<file path="src/rtl/mem_arbiter.sv">
`default_nettype none
// ============================================================================
// Module      : mem_arbiter
// Description : Two-master (fetch / load-store) arbiter onto a single
//               registered RAM port, data-priority with fetch starvation guard.
// Revision    : 1.0 - initial release
// ============================================================================

module mem_arbiter #(
    parameter int STARVE_LIMIT = 4
) (
    input  logic        clk,
    input  logic        reset,

    input  logic        if_req_i,
    input  logic [31:0] if_addr_i,
    output logic        if_gnt_o,
    output logic        if_rvalid_o,
    output logic [31:0] if_rdata_o,
    output logic        if_err_o,

    input  logic        d_req_i,
    input  logic        d_we_i,
    input  logic [31:0] d_addr_i,
    input  logic [31:0] d_wdata_i,
    output logic        d_gnt_o,
    output logic        d_rvalid_o,
    output logic [31:0] d_rdata_o,
    output logic        d_err_o,

    output logic        we_o,
    output logic [31:0] addr_o,
    output logic [31:0] data_o,
    input  logic [31:0] data_i
);

    localparam int CNT_W = (STARVE_LIMIT < 1) ? 1 : $clog2(STARVE_LIMIT + 1);
    localparam logic [CNT_W-1:0] c_STARVE_MAX = CNT_W'(STARVE_LIMIT);

    localparam logic [1:0] c_IDLE  = 2'd0;
    localparam logic [1:0] c_ISSUE = 2'd1;
    localparam logic [1:0] c_RESP  = 2'd2;

    logic [1:0]       state_q, state_d;
    logic             ready_q;
    logic [CNT_W-1:0] starve_q, starve_d;

    logic             sel_fetch_q;
    logic             wr_q;
    logic             err_q;
    logic             we_q;
    logic [31:0]      addr_q;
    logic [31:0]      data_q;

    logic             w_arb_en;
    logic             w_launch;
    logic             w_starved;
    logic             w_pick_fetch;
    logic [31:0]      w_addr;
    logic             w_is_wr;
    logic             w_misaligned;
    logic             w_ram_write;

    // ready_q holds off arbitration for the first edge after reset release
    assign w_arb_en     = ready_q && ((state_q == c_IDLE) || (state_q == c_RESP));
    assign w_launch     = w_arb_en && (if_req_i || d_req_i);
    assign w_starved    = (starve_q == c_STARVE_MAX);
    assign w_pick_fetch = if_req_i && (!d_req_i || w_starved);
    assign w_addr       = w_pick_fetch ? if_addr_i : d_addr_i;
    assign w_is_wr      = !w_pick_fetch && d_we_i;
    assign w_misaligned = (w_addr[1:0] != 2'b00);
    assign w_ram_write  = w_is_wr && !w_misaligned;

    always_ff @(posedge clk or posedge reset) begin
        if (reset) begin
            state_q <= c_IDLE;
        end else begin
            state_q <= state_d;
        end
    end

    always_comb begin
        state_d = state_q;
        case (state_q)
            c_IDLE:  state_d = w_launch ? c_ISSUE : c_IDLE;
            c_ISSUE: state_d = c_RESP;
            c_RESP:  state_d = w_launch ? c_ISSUE : c_IDLE;
            default: state_d = c_IDLE;
        endcase
    end

    always_comb begin
        if_gnt_o    = 1'b0;
        d_gnt_o     = 1'b0;
        if_rvalid_o = 1'b0;
        d_rvalid_o  = 1'b0;
        if_rdata_o  = '0;
        d_rdata_o   = '0;
        if_err_o    = 1'b0;
        d_err_o     = 1'b0;
        case (state_q)
            c_ISSUE: begin
                if_gnt_o = sel_fetch_q;
                d_gnt_o  = !sel_fetch_q;
            end
            c_RESP: begin
                if (sel_fetch_q) begin
                    if_rvalid_o = 1'b1;
                    if_err_o    = err_q;
                    if_rdata_o  = err_q ? '0 : data_i;
                end else begin
                    d_rvalid_o = 1'b1;
                    d_err_o    = err_q;
                    d_rdata_o  = (err_q || wr_q) ? '0 : data_i;
                end
            end
            default: ;
        endcase
    end

    always_ff @(posedge clk or posedge reset) begin
        if (reset) begin
            ready_q <= 1'b0;
        end else begin
            ready_q <= 1'b1;
        end
    end

    // Counter clears whenever fetch is idle, so it only measures real waiting
    always_comb begin
        starve_d = starve_q;
        if (!if_req_i) begin
            starve_d = '0;
        end else if (w_launch) begin
            if (w_pick_fetch) begin
                starve_d = '0;
            end else if (!w_starved) begin
                starve_d = starve_q + CNT_W'(1);
            end
        end
    end

    always_ff @(posedge clk or posedge reset) begin
        if (reset) begin
            starve_q <= '0;
        end else begin
            starve_q <= starve_d;
        end
    end

    always_ff @(posedge clk or posedge reset) begin
        if (reset) begin
            sel_fetch_q <= 1'b0;
            wr_q        <= 1'b0;
            err_q       <= 1'b0;
            we_q        <= 1'b0;
            addr_q      <= '0;
            data_q      <= '0;
        end else if (w_launch) begin
            sel_fetch_q <= w_pick_fetch;
            wr_q        <= w_is_wr;
            err_q       <= w_misaligned;
            we_q        <= w_ram_write;
            addr_q      <= {w_addr[31:2], 2'b00};
            data_q      <= w_ram_write ? d_wdata_i : '0;
        end else if (state_q == c_ISSUE) begin
            we_q <= 1'b0;
        end
    end

    assign we_o   = we_q;
    assign addr_o = addr_q;
    assign data_o = data_q;

endmodule

`default_nettype wire

</file>
<file path="config.mk">
export PLATFORM = asap7
export DESIGN_NAME = mem_arbiter
export DESIGN_NICKNAME = d
export VERILOG_FILES = /design/src/rtl/mem_arbiter.sv
export SDC_FILE = /design/constraint.sdc
export NUM_CORES = 1
export LEC_CHECK = 0
export BUFFER_PORTS_ARGS = -buffer_cell BUFx2_ASAP7_75t_R
export CAP_MARGIN = 10
export CORE_MARGIN = 1.5
export CORE_UTILIZATION = 50
export CORNER = TC
export DETAILED_ROUTE_END_ITERATION = 8
export GPL_ROUTABILITY_DRIVEN = 1
export PLACE_DENSITY_LB_ADDON = 0.3
export SYNTH_ARGS = -nofsm -noshare
export SYNTH_HDL_FRONTEND = slang
export SYNTH_SLANG_ARGS = --single-unit
</file>
<file path="constraint.sdc">
# times in ps, capacitances in fF
create_clock -name clk -period 520 [get_ports clk]
set_input_delay 52 -clock clk [delete_from_list [all_inputs] [get_ports clk]]
set_output_delay 52 -clock clk [all_outputs]
set_load 1 [all_outputs]
</file>
# Word-level counts from Yosys, hierarchy flattened
# Index checks and enable logic that the tools add are counted.
[totals]
elab_cells = 59
input_bits = 133
output_inout_bits = 135
register_bits = 72
[classes]
muxes = 26
eq_ne = 5
reduce_logical = 18
addsub = 1
[ops]
columns = ["op", "n"]
rows = [
  ["2-to-1 mux 32 bit", 8],
  ["2-to-1 mux 1 bit", 13],
  ["2-to-1 mux 3 bit", 4],
  ["logical AND 1 bit", 5],
  ["zero test 1 bit", 4],
  ["logical OR 1 bit", 4],
  ["case mux 2 bit (2 select lines)", 1],
  ["nonzero test 2 bit", 2],
  ["adder 3 x 1 -> 3 bit (second input constant)", 1],
  ["== test 3 bit (second input constant)", 1],
  ["!= test 3 x 2 -> 1 bit (second input constant)", 1],
  ["== test 2 x 1 -> 1 bit (second input constant)", 1],
  ["== test 2 bit (second input constant)", 1],
  ["zero test 2 bit", 1],
  ["!= test 2 x 1 -> 1 bit (second input constant)", 1],
  ["AND reduction 2 bit", 1],
  ["OR reduction 2 bit", 1],
]

# Depth between registers and ports, before layout
[depth]
depth_word = 8
ltp_mapped = 7
ltp_nobuf = 5

# Worst setup path after synthesis
# Ideal clock, no wire load.
[synth_path]
path_type = "register to output"
from = "reg state_q[1]"
to = "out d_rdata_o[0]"
path_buffers = 1
path_slack_ps = 262.8
stages_incl_launch_ff = 6
required_time_ps = 468.0
arrival_time_ps = 205.2
cell_sequence = "DFFASRHQNx1 > INVx1 > AND3x1 > AND3x1 > BUFx2 > AND2x2"
[synth_between]
elab_chain_len = 2
[synth_lines]
columns = ["item", "line", "text"]
rows = [
  ["from (decl)", "44", "logic [1:0] state_q, state_d;"],
  ["from (signal assigned)", "76", "state_q <= c_IDLE;"],
  ["from (signal assigned)", "78", "state_q <= state_d;"],
  ["== test 2 bit", "101", "case (state_q)"],
  ["2-to-1 mux 32 bit", "101", ""],
  ["to (decl)", "28", "output logic [31:0] d_rdata_o,"],
]
# Every way passes these cells.

# Worst setup path in the final report
[layout_path]
from = "reg state_q[1]"
to = "out d_rdata_o[6]"
# Same word-level chain as after synthesis.

==> metrics.txt <==
# TYPE chip_impl_metric gauge
chip_impl_metric{name="crit_arrival",unit="ps"} 360
chip_impl_metric{name="grt_pass1_vias",unit=""} 5116
chip_impl_metric{name="buffer_ports.inserted",unit=""} 265
chip_impl_metric{name="areaGrowthSynthToFinish",unit="%"} 39.0
chip_impl_metric{name="detail_route.iter0.violations",unit=""} 159
chip_impl_metric{name="worst-path-max-fanout",unit=""} 32
chip_impl_info{name="crit_family",value="simple AND/OR/NAND/NOR gates"} 1
chip_impl_metric{name="clk_pin_slew_worst_paths",unit="ps"} 25
chip_impl_metric{name="worstPathRequired",unit="ps"} 468
chip_impl_info{name="netlist_top_cells_area",value="DFFASRHQNx1, AND2x2, AO22x2"} 1
chip_impl_info{name="run_status",value="finished clean"} 1
chip_impl_info{name="r2r-start",value="state_q[0]"} 1
chip_impl_metric{name="cts-buffers-inserted",unit=""} 9
chip_impl_metric{name="clk-insertion-delay-late",unit="ps"} 62
chip_impl_metric{name="routed-via-count",unit=""} 5434
chip_impl_metric{name="cts_htree_levels",unit=""} 3
chip_impl_metric{name="detail_route.first_pass.iterations",unit=""} 4
chip_impl_metric{name="grt_first_pass_wirelength",unit="um"} 2700
chip_impl_metric{name="design.core.area",unit="um2"} 118
chip_impl_info{name="min_delay_worst_endpoint",value="data_o[24]"} 1
chip_impl_metric{name="tightestPinTransition",unit="ps"} 223
chip_impl_metric{name="grt_start_max_net_pins",unit=""} 67
chip_impl_metric{name="post-cts-setup-buffers",unit=""} 0
chip_impl_metric{name="design.portCount",unit=""} 268
chip_impl_metric{name="route.detailed.wl_per_inst",unit="um"} 2.12
chip_impl_metric{name="cts_resized",unit=""} 0
chip_impl_info{name="cts_tree",value="built"} 1
chip_impl_metric{name="max_clock_freq",unit="MHz"} 2430
chip_impl_metric{name="postSynthCellCount",unit=""} 444
chip_impl_metric{name="setup-tns-final",unit="ps"} 0
chip_impl_metric{name="rows",unit=""} 40
chip_impl_metric{name="mappedNetlistArea",unit="um2"} 60.8
chip_impl_metric{name="global_route.usage.total",unit=""} 0.106
chip_impl_info{name="min_from",value="d_wdata_i[24]"} 1
chip_impl_metric{name="r2r_slack",unit="ps"} 189
chip_impl_metric{name="worstHoldPathCells",unit=""} 2
chip_impl_metric{name="finalNetCount",unit=""} 892
chip_impl_info{name="setup.worst_path.end_class",value="primary output"} 1
chip_impl_metric{name="power-per-cell-area",unit="mW/mm2"} 4340
chip_impl_info{name="grt_setup_unrepaired",value="no"} 1
chip_impl_metric{name="hpwlAfterDp",unit="um"} 1420
chip_impl_metric{name="die_h",unit="um"} 14.0
chip_impl_metric{name="total_leakage_power",unit="uW"} 0.0676
chip_impl_metric{name="routed-wl-m4",unit="um"} 266
chip_impl_metric{name="chipWidth",unit="um"} 14.0
chip_impl_metric{name="synthDominantCellAreaShare",unit=""} 0.449
chip_impl_metric{name="ys_seq_elements",unit=""} 72
chip_impl_info{name="path_class",value="flip-flop to primary output"} 1
chip_impl_info{name="worstPathCellList",value="INVx1 > AND3x1 > AND3x1 > AND2x2 > BUFx2"} 1
chip_impl_info{name="reg2reg_capture_point",value="addr_o[12]"} 1
chip_impl_metric{name="drc",unit=""} 0
chip_impl_info{name="holdCritPathClass",value="input port to flip-flop"} 1
chip_impl_metric{name="timing.max_cap.violations",unit=""} 0
chip_impl_metric{name="drt_wl_total",unit="um"} 1780
chip_impl_metric{name="viasPerCell",unit=""} 6.45
chip_impl_metric{name="synth.yosys.warnings",unit=""} 1
chip_impl_metric{name="start_util",unit=""} 0.513
chip_impl_metric{name="critPathMaxStageDelay",unit="ps"} 106
chip_impl_metric{name="place_congestion",unit=""} 0.533
chip_impl_metric{name="hold_viol_final",unit=""} 0
chip_impl_metric{name="synth.yosys.seq_area_share",unit=""} 0.449
chip_impl_metric{name="post_synth.cell_area_avg",unit="um2"} 0.137
chip_impl_metric{name="num_antenna_cells",unit=""} 0
chip_impl_metric{name="worst_vdd_ir",unit="mV"} 2.34
chip_impl_metric{name="post_route_clock_period_utilization",unit=""} 0.792
chip_impl_info{name="crit_top_cell",value="AND3x1"} 1
chip_impl_metric{name="clock-sinks",unit=""} 72
chip_impl_metric{name="cts_max_path_buffers",unit=""} 2
chip_impl_metric{name="worst-path-buf-inv",unit=""} 2
chip_impl_info{name="top_layer",value="M5"} 1
chip_impl_metric{name="overflow",unit=""} 0
chip_impl_metric{name="postLayoutCellArea",unit="um2"} 84.5
chip_impl_metric{name="worst-r2r-cell-count",unit=""} 5
chip_impl_info{name="worstSetupStartpointType",value="flip-flop"} 1
chip_impl_metric{name="detailroute.wirelength.m3",unit="um"} 788
chip_impl_info{name="critPathSlowestCell",value="AND3x1"} 1
chip_impl_info{name="layout.cells.most_common",value="BUFx2"} 1
chip_impl_metric{name="m2_wire_length",unit="um"} 613
chip_impl_metric{name="dieArea",unit="um2"} 197
chip_impl_metric{name="synth.lib_cells_used.distinct",unit=""} 25
chip_impl_metric{name="min_period",unit="ps"} 412
chip_impl_metric{name="dpl_cell_area",unit="um2"} 82.9
chip_impl_metric{name="ant_nets",unit=""} 0
chip_impl_info{name="clock_tree_root_driver_cell",value="BUFx4"} 1
chip_impl_metric{name="drive_above_1_share",unit=""} 0.591
chip_impl_metric{name="slew_headroom",unit=""} 0.302
chip_impl_info{name="synth_largest_area_cell",value="DFFASRHQNx1"} 1
chip_impl_info{name="most-common-layout-cells",value="BUFx2, INVx1, TIEHIx1"} 1
chip_impl_metric{name="fin_skew",unit="ps"} 3.46
chip_impl_metric{name="report.final.setup_viol",unit=""} 0
chip_impl_metric{name="timing_max_transition_violations_final",unit=""} 0
## how the worst max path moves through the flow
stage,depth (start not counted),endpoint,startpoint
6_report,5,d_rdata_o[6],state_q[1]
5_1_grt,5,d_rdata_o[6],state_q[1]
4_1_cts,5,d_rdata_o[6],state_q[1]
3_5_place_dp,6,data_o[30],if_req_i
3_3_place_gp,6,data_o[29],if_req_i
2_1_floorplan,5,d_rdata_o[0],state_q[1]
## state kept, by name, indices dropped and copies added, names as in the netlist
register     count
ready_q          1
wr_q             1
starve_q         3
data_o          32
sel_fetch_q      1
we_o             1
err_q            1
state_q          2
addr_o          30
## through the flow
step | util | hold slack (ps) | std cells | setup slack (ps) | power, uW
after floorplan | - | 58.4 | 517 | 263 | 224
after global placement | 0.700 | 70.9 | 827 | 167 | 266
after detailed placement | 0.700 | 70.4 | 827 | 160 | 267
after CTS | 0.713 | 2.58 | 842 | 109 | 368
after global routing | 0.714 | 0.0383 | 843 | 94.6 | 380
final | 0.714 | 3.65 | 843 | 108 | 366
## what timing repair did
action | CTS | global route
endpoints found under the hold margin | 0 | 1
setup endpoints to repair | 0 | 0
hold buffers | 0 | 1
## synth_stat cells, drive strengths merged
cell       count
BUF           40
TIEHI          1
OR4            1
OA22          30
DFFASRHQN     72
OR3            3
AND5           1
NAND2          2
AOI221         1
OA21          33
TIELO          1
AND3          38
OA211          3
OAI21          2
AND2          66
NOR2           6
INV           75
AND4           4
AO22          32
AO21          33
## cells by family (layout without fill, tap and decap cells)
logic type,count (synthesis),after routing,share of synthesized area
AO/OA/AOI/OAI,134,134,0.264
AND/OR/NAND/NOR,121,121,0.179
buffers and inverters,115,361,0.107
flip-flops,72,72,0.449
other,2,75,0.00144
## layout make-up
| type | count | area (um2) |
|---|---|---|
| timing repair buffer | 271 | 19.8 |
| clock inverter | 4 | 0.350 |
| clock buffer | 11 | 1.20 |
| sequential | 72 | 27.3 |
| tap | 80 | 2.33 |
| tie | 75 | 3.28 |
| fill | 599 | 33.9 |
| multi-input combinational | 255 | 26.9 |
| inverter | 75 | 3.31 |
## per-layer routing
| metal | GRT usage | vias to the layer above |
|---|---|---|
| M1 | - | 2027 |
| M2 | 0.233 | 2775 |
| M3 | 0.198 | 504 |
| M4 | 0.0522 | 128 |
| M5 | 0.0409 | 0 |
| M6 | 0 | 0 |
| M7 | 0 | - |
## where the power goes
group,leakage [uW],switching [uW],internal [uW]
Sequential,0.0118,6.10,141
Combinational,0.0539,56.6,60.2
Clock,0.00186,57.8,44.9
Total,0.0676,121,246
Power figures use the tool's default switching activity.
